File: config.mk
export PLATFORM = ihp-sg13g2
export DESIGN_NAME = vmicro16_branch_resolve_flat
export DESIGN_NICKNAME = d
export VERILOG_FILES = /design/src/rtl/vmicro16_branch_resolve_pkg.sv /design/src/rtl/vmicro16_branch_resolve_if.sv /design/src/rtl/vmicro16_cond_eval.sv /design/src/rtl/vmicro16_branch_resolve.sv /design/src/flat_wrapper.sv
export SDC_FILE = /design/constraint.sdc
export NUM_CORES = 1
export LEC_CHECK = 0
export BUFFER_PORTS_ARGS = -buffer_cell sg13g2_buf_2
export CORE_MARGIN = 22
export CORE_UTILIZATION = 57
export CTS_CLUSTER_SIZE = 8
export DETAILED_ROUTE_END_ITERATION = 6
export GPL_ROUTABILITY_DRIVEN = 0
export PLACE_DENSITY = 0.91
export SYNTH_ARGS = -nofsm -noshare
export SYNTH_HDL_FRONTEND = slang
export SYNTH_SLANG_ARGS = --single-unit
File: constraint.sdc
create_clock -name clk -period 1.49 [get_ports clk]
set_clock_uncertainty 0.15 [all_clocks]
set_input_delay 0 -clock clk [delete_from_list [all_inputs] [get_ports clk]]
set_output_delay 0 -clock clk [all_outputs]
set_load 0.03 [all_outputs]
File: src/rtl/vmicro16_branch_resolve_pkg.sv
// Shared definitions for the vmicro16 branch-resolution stage: branch
// condition codes, status-flag bit positions and the resolver state encoding.
package vmicro16_branch_resolve_pkg;

    localparam logic [7:0] VMICRO16_OP_BR_U  = 8'h00;
    localparam logic [7:0] VMICRO16_OP_BR_E  = 8'h01;
    localparam logic [7:0] VMICRO16_OP_BR_NE = 8'h02;
    localparam logic [7:0] VMICRO16_OP_BR_G  = 8'h03;
    localparam logic [7:0] VMICRO16_OP_BR_GE = 8'h04;
    localparam logic [7:0] VMICRO16_OP_BR_L  = 8'h05;
    localparam logic [7:0] VMICRO16_OP_BR_LE = 8'h06;

    localparam int VMICRO16_SFLAG_N = 3;
    localparam int VMICRO16_SFLAG_Z = 2;
    localparam int VMICRO16_SFLAG_C = 1;
    localparam int VMICRO16_SFLAG_V = 0;

    typedef enum logic [1:0] {
        ST_IDLE = 2'd0,
        ST_WAIT = 2'd1,
        ST_EVAL = 2'd2
    } br_state_t;

endpackage

File: src/rtl/vmicro16_branch_resolve_if.sv
// Compare/branch/redirect signal bundle between the execute, branch-resolve
// and fetch sides. The master drives requests; the slave is the resolver.
interface vmicro16_branch_resolve_if #(
    parameter int PC_WIDTH = 16,
    parameter int CNT_W    = 2
);
    logic                cmp_issue;
    logic                cmp_valid;
    logic [3:0]          cmp_flags;
    logic                br_valid;
    logic                br_ready;
    logic [7:0]          br_cond;
    logic [PC_WIDTH-1:0] br_target;
    logic                redirect_valid;
    logic [PC_WIDTH-1:0] redirect_pc;
    logic                flush;
    logic                br_done;
    logic                br_taken;
    logic [3:0]          flags;
    logic                err;
    logic [CNT_W-1:0]    pending;

    modport master (
        output cmp_issue, cmp_valid, cmp_flags, br_valid, br_cond, br_target,
        input  br_ready, redirect_valid, redirect_pc, flush, br_done, br_taken,
               flags, err, pending
    );

    modport slave (
        input  cmp_issue, cmp_valid, cmp_flags, br_valid, br_cond, br_target,
        output br_ready, redirect_valid, redirect_pc, flush, br_done, br_taken,
               flags, err, pending
    );

endinterface

File: src/rtl/vmicro16_cond_eval.sv
// Combinational branch-condition evaluator: NZCV flags and a BR condition
// code in, taken out. Unknown codes resolve not-taken.
module vmicro16_cond_eval
    import vmicro16_branch_resolve_pkg::*;
(
    input  logic [3:0] flags,
    input  logic [7:0] cond,
    output logic       taken
);

    logic z_s;
    logic lt_s;
    logic unused_c_s;

    assign unused_c_s = flags[VMICRO16_SFLAG_C];

    // Decode the condition code against the supplied flags
    always_comb begin
        z_s   = flags[VMICRO16_SFLAG_Z];
        lt_s  = flags[VMICRO16_SFLAG_N] ^ flags[VMICRO16_SFLAG_V];
        taken = 1'b0;
        case (cond)
            VMICRO16_OP_BR_U:  taken = 1'b1;
            VMICRO16_OP_BR_E:  taken = z_s;
            VMICRO16_OP_BR_NE: taken = ~z_s;
            VMICRO16_OP_BR_L:  taken = lt_s;
            VMICRO16_OP_BR_GE: taken = ~lt_s;
            VMICRO16_OP_BR_G:  taken = ~z_s & ~lt_s;
            VMICRO16_OP_BR_LE: taken = z_s | lt_s;
            default:           taken = 1'b0;
        endcase
    end

endmodule

File: src/rtl/vmicro16_branch_resolve.sv
// Branch-resolution stage: tracks in-flight compares, holds a branch until all
// older compares retire, then evaluates it and issues a one-cycle redirect.
module vmicro16_branch_resolve
    import vmicro16_branch_resolve_pkg::*;
#(
    parameter int PC_WIDTH     = 16,
    parameter int MAX_INFLIGHT = 3
) (
    input logic                     clk,
    input logic                     reset,
    vmicro16_branch_resolve_if.slave bus
);

    localparam int CNT_W = $clog2(MAX_INFLIGHT + 1);
    localparam logic [CNT_W-1:0] CNT_ZERO = {CNT_W{1'b0}};
    localparam logic [CNT_W-1:0] CNT_ONE  = {{(CNT_W-1){1'b0}}, 1'b1};
    localparam logic [CNT_W-1:0] CNT_MAX  = CNT_W'(MAX_INFLIGHT);

    br_state_t           state_r, state_s;
    logic [CNT_W-1:0]    pending_r, pending_s;
    logic [CNT_W-1:0]    wait_cnt_r, wait_cnt_s;
    logic [7:0]          cond_r, cond_s;
    logic [PC_WIDTH-1:0] target_r, target_s;
    logic [3:0]          flags_r, flags_s;
    logic                err_r, err_s;
    logic                br_ready_r, br_ready_s;
    logic                br_done_r, br_done_s;
    logic                br_taken_r, br_taken_s;
    logic                redir_valid_r, redir_valid_s;
    logic                flush_r, flush_s;
    logic [PC_WIDTH-1:0] redir_pc_r, redir_pc_s;
    logic                retire_ok_s;
    logic                taken_s;

    // Evaluation always uses the architectural flags register, never cmp_flags
    vmicro16_cond_eval u_cond_eval (
        .flags (flags_r),
        .cond  (cond_r),
        .taken (taken_s)
    );

    // In-flight compare counter, overflow/underflow error and flags register
    always_comb begin
        pending_s   = pending_r;
        err_s       = err_r;
        retire_ok_s = bus.cmp_valid && (pending_r != CNT_ZERO);
        flags_s     = bus.cmp_valid ? bus.cmp_flags : flags_r;
        if (bus.cmp_issue && !bus.cmp_valid) begin
            if (pending_r == CNT_MAX) begin
                err_s = 1'b1;
            end else begin
                pending_s = pending_r + CNT_ONE;
            end
        end else if (!bus.cmp_issue && bus.cmp_valid) begin
            if (pending_r == CNT_ZERO) begin
                err_s = 1'b1;
            end else begin
                pending_s = pending_r - CNT_ONE;
            end
        end else begin
            pending_s = pending_r;
        end
    end

    // Branch FSM next-state and registered-output values
    always_comb begin
        state_s       = state_r;
        wait_cnt_s    = wait_cnt_r;
        cond_s        = cond_r;
        target_s      = target_r;
        br_done_s     = 1'b0;
        br_taken_s    = 1'b0;
        redir_valid_s = 1'b0;
        flush_s       = 1'b0;
        redir_pc_s    = redir_pc_r;
        case (state_r)
            ST_IDLE: begin
                if (bus.br_valid) begin
                    cond_s   = bus.br_cond;
                    target_s = bus.br_target;
                    // A same-cycle issue is younger than the branch and is not waited on
                    wait_cnt_s = pending_r - (retire_ok_s ? CNT_ONE : CNT_ZERO);
                    state_s    = (wait_cnt_s != CNT_ZERO) ? ST_WAIT : ST_EVAL;
                end else begin
                    state_s = ST_IDLE;
                end
            end
            ST_WAIT: begin
                if (bus.cmp_valid && (wait_cnt_r != CNT_ZERO)) begin
                    wait_cnt_s = wait_cnt_r - CNT_ONE;
                    state_s    = (wait_cnt_s == CNT_ZERO) ? ST_EVAL : ST_WAIT;
                end else begin
                    state_s = ST_WAIT;
                end
            end
            ST_EVAL: begin
                br_done_s     = 1'b1;
                br_taken_s    = taken_s;
                redir_valid_s = taken_s;
                flush_s       = taken_s;
                redir_pc_s    = target_r;
                state_s       = ST_IDLE;
            end
            default: begin
                state_s = ST_IDLE;
            end
        endcase
        br_ready_s = (state_s == ST_IDLE);
    end

    // State and output registers with synchronous reset
    always_ff @(posedge clk) begin
        if (reset) begin
            state_r       <= ST_IDLE;
            pending_r     <= CNT_ZERO;
            wait_cnt_r    <= CNT_ZERO;
            cond_r        <= 8'h00;
            target_r      <= {PC_WIDTH{1'b0}};
            flags_r       <= 4'b0000;
            err_r         <= 1'b0;
            br_ready_r    <= 1'b1;
            br_done_r     <= 1'b0;
            br_taken_r    <= 1'b0;
            redir_valid_r <= 1'b0;
            flush_r       <= 1'b0;
            redir_pc_r    <= {PC_WIDTH{1'b0}};
        end else begin
            state_r       <= state_s;
            pending_r     <= pending_s;
            wait_cnt_r    <= wait_cnt_s;
            cond_r        <= cond_s;
            target_r      <= target_s;
            flags_r       <= flags_s;
            err_r         <= err_s;
            br_ready_r    <= br_ready_s;
            br_done_r     <= br_done_s;
            br_taken_r    <= br_taken_s;
            redir_valid_r <= redir_valid_s;
            flush_r       <= flush_s;
            redir_pc_r    <= redir_pc_s;
        end
    end

    assign bus.br_ready       = br_ready_r;
    assign bus.br_done        = br_done_r;
    assign bus.br_taken       = br_taken_r;
    assign bus.redirect_valid = redir_valid_r;
    assign bus.flush          = flush_r;
    assign bus.redirect_pc    = redir_pc_r;
    assign bus.flags          = flags_r;
    assign bus.err            = err_r;
    assign bus.pending        = pending_r;

endmodule

File: src/flat_wrapper.sv
// flat-port wrapper written by rule: the top's interface ports become plain ports
module vmicro16_branch_resolve_flat import vmicro16_branch_resolve_pkg::*;
#(
    parameter int PC_WIDTH     = 16,
    parameter int MAX_INFLIGHT = 3
)
  (clk, reset, bus_cmp_issue, bus_cmp_valid, bus_cmp_flags, bus_br_valid, bus_br_cond, bus_br_target, bus_br_ready, bus_redirect_valid, bus_redirect_pc, bus_flush, bus_br_done, bus_br_taken, bus_flags, bus_err, bus_pending);
  vmicro16_branch_resolve_if #(.PC_WIDTH(PC_WIDTH), .CNT_W(($clog2(MAX_INFLIGHT + 1)))) bus_i ();
  input logic clk;
  input logic reset;
  input wire logic [$bits(bus_i.cmp_issue)-1:0] bus_cmp_issue;
  input wire logic [$bits(bus_i.cmp_valid)-1:0] bus_cmp_valid;
  input wire logic [$bits(bus_i.cmp_flags)-1:0] bus_cmp_flags;
  input wire logic [$bits(bus_i.br_valid)-1:0] bus_br_valid;
  input wire logic [$bits(bus_i.br_cond)-1:0] bus_br_cond;
  input wire logic [$bits(bus_i.br_target)-1:0] bus_br_target;
  output wire logic [$bits(bus_i.br_ready)-1:0] bus_br_ready;
  output wire logic [$bits(bus_i.redirect_valid)-1:0] bus_redirect_valid;
  output wire logic [$bits(bus_i.redirect_pc)-1:0] bus_redirect_pc;
  output wire logic [$bits(bus_i.flush)-1:0] bus_flush;
  output wire logic [$bits(bus_i.br_done)-1:0] bus_br_done;
  output wire logic [$bits(bus_i.br_taken)-1:0] bus_br_taken;
  output wire logic [$bits(bus_i.flags)-1:0] bus_flags;
  output wire logic [$bits(bus_i.err)-1:0] bus_err;
  output wire logic [$bits(bus_i.pending)-1:0] bus_pending;
  assign bus_i.cmp_issue = bus_cmp_issue;
  assign bus_i.cmp_valid = bus_cmp_valid;
  assign bus_i.cmp_flags = bus_cmp_flags;
  assign bus_i.br_valid = bus_br_valid;
  assign bus_i.br_cond = bus_br_cond;
  assign bus_i.br_target = bus_br_target;
  assign bus_br_ready = bus_i.br_ready;
  assign bus_redirect_valid = bus_i.redirect_valid;
  assign bus_redirect_pc = bus_i.redirect_pc;
  assign bus_flush = bus_i.flush;
  assign bus_br_done = bus_i.br_done;
  assign bus_br_taken = bus_i.br_taken;
  assign bus_flags = bus_i.flags;
  assign bus_err = bus_i.err;
  assign bus_pending = bus_i.pending;
  vmicro16_branch_resolve #(.PC_WIDTH(PC_WIDTH), .MAX_INFLIGHT(MAX_INFLIGHT)) u_core (.clk(clk), .reset(reset), .bus(bus_i));
endmodule
==> results by group, run 1 <==
Outcome
  – Status: finished, final reports clean

Drt
  – Post-route ant nets: 0
  – Via/cell ratio: 5.12
  – Drt pass-1 iters: 5
  – Routed len/inst: 21.3 µm
  – Vias: 2224
  – Final WL: 9250 µm
  – Initial drt markers: 181
  – Drc violations: 0

Final layout
  – Share of cells above drive strength 1: 0.196
  – Area of the multi-input gates: 1690 µm²
  – Flip-flop and latch area: 2650 µm²
  – Final instance area: 6190 µm²
  – Area grow syn2layout: 34.1%
  – Fin cells: 434
  – Layout net count: 467
  – Most frequent cells in the layout: nand2_1, buf_2, dfrbpq_1, tiehi, a21oi_1
  – Commonest non-fill, non-tap cell in the layout: nand2_1
  – # diodes: 0
  – Fill count: 298

Clocking
  – CTS buffer count: 9
  – Clock Latency Late Sink: 0.23 ns
  – Clock Sinks: 54
  – CTS tree: built
  – Htree depth: 3
  – Clk slew on worst S/H paths: 0.05 ns
  – Post-CTS setup buffers: 0
  – Post_cts resized: 0
  – CTS max path bufs: 2
  – CTS Root Cell: buf_4
  – CTS Hold Bufs: 37

Timing
  – Slew Limit Fails: 0
  – Final setup vio count: 0
  – Max-fanout violation count: 0
  – Fmax: 734 MHz
  – Crit path time final: 1.36 ns
  – Unrepaired setup endpoints after global routing: false
  – Hold Vio Cnt, Final: 0
  – Relative slew slack: 0.912
  – Setup TNS: 0 ns
  – Worst-margin pin slew: 0.222 ns
  – Final Cycle Share: 0.914
  – Tightest hold margin: 0.0368 ns

Yosys
  – Largest area contributor in the netlist: dfrbpq_1
  – Post-synthesis sequential area ratio: 0.573
  – Register bit total from synthesis: 54
  – Multiplexer share of the synthesized area: 0.00393
  – Main combinational cell family by area after synthesis: simple AND/OR/NAND/NOR gates
  – XOR/XNOR Fraction of Synth Area: 0.00629
  – Post-synthesis cell type count: 28
  – Compound-gate portion of the synthesized area: 0.131
  – Simple-Gate Fraction of Synth Area: 0.224
  – Mapped Cells: 270
  – Yosys warns: 1
  – Largest cells by area after synthesis: dfrbpq_1, nand2_1, a21oi_1, nand2_2, buf_16
  – Netlist Area Pre-Place: 4610 µm²
  – Share of the synthesized area in the top cell type: 0.573
  – Synthesized area per cell: 17.1 µm²

Global routing
  – Grt Metal4 use: 0.00107
  – First-pass GRT wire length: 14400 µm
  – Metal2 Use GR: 0.219
  – Metal3 Use GR: 0.0906
  – All-layer global routing usage: 0.0733
  – Number of global-route vias before repair: 2217
  – Initial antenna violation count: 0
  – Largest net degree at the start of global routing: 9
  – Most used routing layer: Metal2
  – Remaining Overflow, GRT: 0

Die
  – Core Box Area: 7800 µm²
  – Die X: 134 µm
  – Die height: 134 µm
  – IO Pins: 61
  – Starting density of the core: 0.591
  – Tap cells: 0
  – Site Rows: 23
  – DIE AREA: 17900 µm²

Power and ir drop
  – Overall Power: 2.89 mW
  – Maximum vdd drop: 0.0123 V
  – Cell Pwr Density: 467 nW/µm²
  – Leakage: 148 nW

Min path
  – HP Class: in2reg
  – Hold path depth: 4
  – Hold Startpoint: bus_cmp_valid
  – Hold Path End: u_core.bus.flags[0]$_SDFFE_PP0P_

Setup path
  – CP startpoint: bus_cmp_flags[2]
  – Critical path launch point type: primary input
  – Reg-to-reg critical path endpoint: u_core.target_r[11]$_SDFFE_PP0P_
  – CP max FO: 1
  – R2R cell count: 5
  – Reg2reg setup slack: 0.22 ns
  – Crit path arrival time: 1.32 ns
  – Setup CP Type: in2reg
  – RR Startpoint: u_core.state_r[0]$_SDFF_PP0_
  – Critical Path End Type: flop
  – Required time at the worst-slack endpoint: 1.45 ns

Place
  – IO buf count: 60
  – Post-placement cell area: 5440 µm²
  – Dpl hpwl: 6570 µm
  – Placed cell count: 386

Run
  – MaxCap Viol Count: 0
==> cells in the mapped netlist <==
| cell type | instances |
|---|---|
| a221oi_1 | 3 |
| a21oi_1 | 52 |
| or4_1 | 1 |
| nor2_1 | 10 |
| o21ai_1 | 6 |
| inv_1 | 3 |
| or2_1 | 2 |
| nand3b_1 | 1 |
| nand2_1 | 76 |
| buf_8 | 1 |
| nand2b_1 | 10 |
| buf_16 | 2 |
| buf_1 | 9 |
| and2_1 | 3 |
| xnor2_1 | 1 |
| tiehi | 1 |
| a22oi_1 | 2 |
| nand2_2 | 11 |
| buf_2 | 4 |
| nor2b_2 | 4 |
| nor2b_1 | 5 |
| dfrbpq_1 | 54 |
| a21oi_2 | 1 |
| nor4_1 | 1 |
| nand3_1 | 2 |
| mux2_1 | 1 |
| buf_4 | 3 |
| xor2_1 | 1 |
==> worst max-delay path, cell delays in order <==
cell and delay (ns):
dlygate4sd3_1 0.36, buf_2 0.08, nand2_1 0.05, dlygate4sd3_1 0.39
a21oi_1 0.07, dlygate4sd3_1 0.39
==> per-layer routing <==
| layer | vias to the layer above | routed length, µm |
|---|---|---|
| Metal2 | 966 | 5560 |
| Metal4 | 0 | 354 |
| Metal3 | 56 | 3340 |
| Metal1 | 1202 | - |
| Metal5 | - | 0 |
==> cell families after synthesis <==
logic type / count (synthesis)
AOI/OAI and AO/OA: 64
xor gates and xnor gates: 2
buffers and inverters: 22
DFF: 54
muxes: 1
other: 1
and+or+nand+nor: 126
==> stage by stage <==
step	worst slack (ns)	utilization
after CTS	0.189	0.793
final	0.128	0.793
after floorplan	0.475	-
after detailed placement	0.249	0.698
after global routing	0.0562	0.793
after global placement	0.326	0.698
==> flip-flops by register name (all words and copies together) (netlist names) <==
name	cells
u_core.bus.redirect_valid	1
u_core.cond_r	8
u_core.target_r	16
u_core.bus.redirect_pc	16
u_core.state_r	2
u_core.bus.br_ready	1
u_core.bus.err	1
u_core.wait_cnt_r	2
u_core.bus.flags	4
u_core.bus.br_done	1
u_core.bus.pending	2
==> cell type report <==
cell class,instances,area share
clock buffer,9,0.0211
clock inverter,2,0.00176
inverter,3,0.00264
multi-input combinational,193,0.272
sequential,54,0.427
tie,54,0.0633
timing repair buffer,119,0.211
==> worst max-delay path by stage <==
stage                                              to  cells past startpoint
floorplan           u_core.wait_cnt_r[0]$_SDFFE_PP0P_                      4
detailed placement      u_core.cond_r[6]$_SDFFE_PP0P_                      5
global route         u_core.bus.flags[2]$_SDFFE_PP0P_                      6
finish               u_core.bus.flags[2]$_SDFFE_PP0P_                      6
global placement        u_core.cond_r[5]$_SDFFE_PP0P_                      5
CTS                  u_core.bus.flags[1]$_SDFFE_PP0P_                      6
==> power breakdown <==
part	switching [mW]	internal, mW
Sequential	0.0290	2.04
Combinational	0.163	0.146
Clock	0.292	0.227
Total	0.484	2.41
Note: power is estimated with default switching activity, not from simulation.
==> inputs of run 2 (changes only) <==
--- a/config.mk
+++ b/config.mk
@@ -5,13 +5,14 @@
 export SDC_FILE = /design/constraint.sdc
 export NUM_CORES = 1
 export LEC_CHECK = 0
+export ABC_AREA = 1
 export BUFFER_PORTS_ARGS = -buffer_cell sg13g2_buf_2
 export CORE_MARGIN = 22
 export CORE_UTILIZATION = 57
 export CTS_CLUSTER_SIZE = 8
 export DETAILED_ROUTE_END_ITERATION = 6
 export GPL_ROUTABILITY_DRIVEN = 0
-export PLACE_DENSITY = 0.91
+export PLACE_DENSITY = 0.92
 export SYNTH_ARGS = -nofsm -noshare
 export SYNTH_HDL_FRONTEND = slang
 export SYNTH_SLANG_ARGS = --single-unit
==> run 2 against run 1 <==
Against the previous run:
- sequential power up 3%
- synthesized cell count down 1.9%
- clock power about the same
- first-iteration DRC count down 34%
- cell count down 1.2%
- clock-buffer cell count unchanged
- critical path type unchanged
- largest cell class unchanged
==> results by group, run 2 <==
Global routing
  – Number of global-route vias before repair: 2143 (-3.3%)
  – All-layer global routing usage: 0.0725 (-0.000741)
  – Initial antenna violation count: 0 (unchanged)
  – First-pass GRT wire length: 14100 µm (-2.1%)
  – Remaining Overflow, GRT: 0 (unchanged)
  – Largest net degree at the start of global routing: 9 (unchanged)

Yosys
  – Largest cells by area after synthesis: dfrbpq_1, a21oi_1, o21ai_1, inv_1, nand2_1
  – Yosys warns: 1 (unchanged)
  – Multiplexer share of the synthesized area: 0 (-0.00393)
  – Netlist Area Pre-Place: 4400 µm² (-4.6%)
  – Mapped Cells: 265 (-1.9%)
  – XOR/XNOR Fraction of Synth Area: 0.00659 (+0.000301)
  – Count leader, synth: dfrbpq_1
  – Post-synthesis cell type count: 20 (-29%)
  – Simple-Gate Fraction of Synth Area: 0.0956 (-0.128)
  – Register bit total from synthesis: 54 (unchanged)
  – Main combinational cell family by area after synthesis: compound AO/OA/AOI/OAI gates
  – Share of the synthesized area in the top cell type: 0.601 (+0.0274)
  – Post-synthesis sequential area ratio: 0.601 (+0.0274)
  – Main synth FF type: dfrbpq_1
  – Largest area contributor in the netlist: dfrbpq_1
  – Synthesized area per cell: 16.6 µm² (-2.8%)
  – Compound-gate portion of the synthesized area: 0.205 (+0.0739)
  – Commonest cells in the netlist: dfrbpq_1, a21oi_1, o21ai_1

Timing
  – Crit path time final: 1.35 ns (-0.0154 ns)
  – Final setup vio count: 0 (unchanged)
  – Max-fanout violation count: 0 (unchanged)
  – Unrepaired setup endpoints after global routing: false
  – Worst-margin pin slew: 0.177 ns (-0.0449 ns)
  – Hold Vio Cnt, Final: 0 (unchanged)
  – Relative slew slack: 0.929 (+0.0179)
  – Fmax: 743 MHz (+1.1%)
  – Setup TNS: 0 ns (unchanged)
  – Slew Limit Fails: 0 (unchanged)
  – Final Cycle Share: 0.904 (-0.0103)

Die
  – Core Box Area: 7600 µm² (-2.7%)
  – Die height: 132 µm (-1.5%)
  – IO Pins: 61 (unchanged)
  – DIE AREA: 17400 µm² (-3.1%)
  – Die X: 132 µm (-1.5%)
  – Tap cells: 0 (unchanged)
  – Starting density of the core: 0.580 (-0.0115)
  – Site Rows: 23 (unchanged)

Drt
  – Routed len/inst: 21.3 µm (about the same)
  – Drt pass-1 iters: 4 (-1)
  – Vias: 2241 (+0.76%)
  – Initial drt markers: 120 (-34%)
  – Final WL: 9140 µm (-1.1%)
  – Via/cell ratio: 5.22 (+1.9%)
  – Post-route ant nets: 0 (unchanged)
  – Drc violations: 0 (unchanged)

Power and ir drop
  – Maximum vdd drop: 0.00368 V (-70%)
  – Cell Pwr Density: 501 nW/µm² (+7.1%)
  – Leakage: 144 nW (-2.4%)

Place
  – Dpl hpwl: 6490 µm (-1.3%)
  – IO buf count: 60 (unchanged)

Run
  – MaxCap Viol Count: 0 (unchanged)

Setup path
  – Most frequent CP cell: dlygate4sd3_1
  – Required time at the worst-slack endpoint: 1.45 ns (about the same)
  – RR Startpoint: u_core.bus.pending[1]$_SDFFE_PP0P_
  – Setup CP Type: in2reg
  – R2R cell count: 5 (unchanged)
  – CP startpoint: reset
  – CP max FO: 8 (+7)
  – Max incr delay on CP: 0.40 ns (about the same)
  – Crit path arrival time: 1.31 ns (about the same)
  – CP max stage cell: dlygate4sd3_1
  – CP cell instances: dlygate4sd3_1 > buf_2 > inv_2 > buf_1 > o21ai_1 > a21oi_1 > dlygate4sd3_1
  – Critical path launch point type: primary input
  – Critical Path End Type: flop

Final layout
  – Most frequent cells in the layout: buf_2, dfrbpq_1, tiehi, a21oi_1, o21ai_1
  – Area of the multi-input gates: 1350 µm² (-20%)
  – Commonest non-fill, non-tap cell in the layout: buf_2
  – Flip-flop and latch area: 2650 µm² (unchanged)
  – Fill count: 285 (-4.4%)
  – Layout net count: 462 (-1.1%)
  – Share of cells above drive strength 1: 0.170 (-0.0257)
  – # diodes: 0 (unchanged)
  – Area grow syn2layout: 37.1%
  – Core Util, Final: 0.795 (+0.00196)

Clocking
  – Clock Latency Late Sink: 0.23 ns (about the same)
  – Clk slew on worst S/H paths: 0.05 ns (about the same)
  – CTS max path bufs: 2 (unchanged)
  – Post-CTS setup buffers: 0 (unchanged)
  – CTS tree: built
  – CTS Root Cell: buf_4
  – CTS buffer count: 9 (unchanged)
  – Htree depth: 3 (unchanged)
  – Clock Sinks: 54 (unchanged)

Min path
  – HP Class: reg2reg
  – Hold Startpoint: u_core.target_r[3]$_SDFFE_PP0P_
  – Hold path depth: 2 (-2)

Outcome
  – Status: finished, final reports clean
-- run 2: layer usage --
metal	GRT usage	wire, µm	vias up
Metal5	0	0	-
Metal4	0	330	0
Metal3	0.0901	3180	64
Metal2	0.216	5630	993
Metal1	-	-	1184
-- run 2: cell families (layout without fill, tap and decap cells) --
family | Yosys count | in the layout
and+or+nand+nor | 53 | 53
DFF | 54 | 54
buffers and inverters | 56 | 167
other | 1 | 54
xor gates and xnor gates | 2 | 2
AOI/OAI and AO/OA | 99 | 99
-- run 2: critical path: cells and delay by family --
kind	cells	cell delay, ns
buffers and inverters	5	1.14
AO/OA/AOI/OAI	2	0.17
-- run 2: metrics by stage --
stage	std cells	hold slack [ns]	total power, mW	worst slack, ns	instance area [µm²]
6_report	429	0.137	3.02	0.143	6040
4_1_cts	429	0.135	3.03	0.193	6040
3_3_place_gp	382	0.0165	2.44	0.360	5310
5_1_grt	429	0.144	3.12	0.0762	6040
2_1_floorplan	318	-0.0973	2.35	0.579	4790
3_5_place_dp	382	0.0175	2.46	0.313	5310
-- run 2: area by class of cell --
type,count,area share
Multi-Input combinational cell,154,0.224
Tie cell,54,0.0649
Clock buffer,9,0.0216
Timing Repair Buffer,117,0.213
Clock inverter,2,0.00180
Sequential cell,54,0.438
Inverter,39,0.0364
-- run 2: timing repair --
| action | 4_1_cts | 5_1_grt |
|---|---|---|
| hold endpoints to repair | 38 | 0 |
| gates resized for setup | 0 | 0 |
| hold buffers | 36 | 0 |
-- run 2: path summary, 6_finish.rpt --
check,to,slack [ns]
min,u_core.bus.redirect_pc[3]$_SDFFE_PP0P_,0.14
max,u_core.bus.flags[1]$_SDFFE_PP0P_,0.14
min reg2reg,u_core.bus.redirect_pc[3]$_SDFFE_PP0P_,0.14
max reg2reg,u_core.bus.err$_SDFFE_PP0P_,0.26
-- run 2: report_power, final --
| part | internal [mW] | total, mW | switching (mW) |
|---|---|---|---|
| Combinational | 0.162 | 0.382 | 0.220 |
| Clock | 0.227 | 0.522 | 0.295 |
| Sequential | 2.09 | 2.12 | 0.0341 |
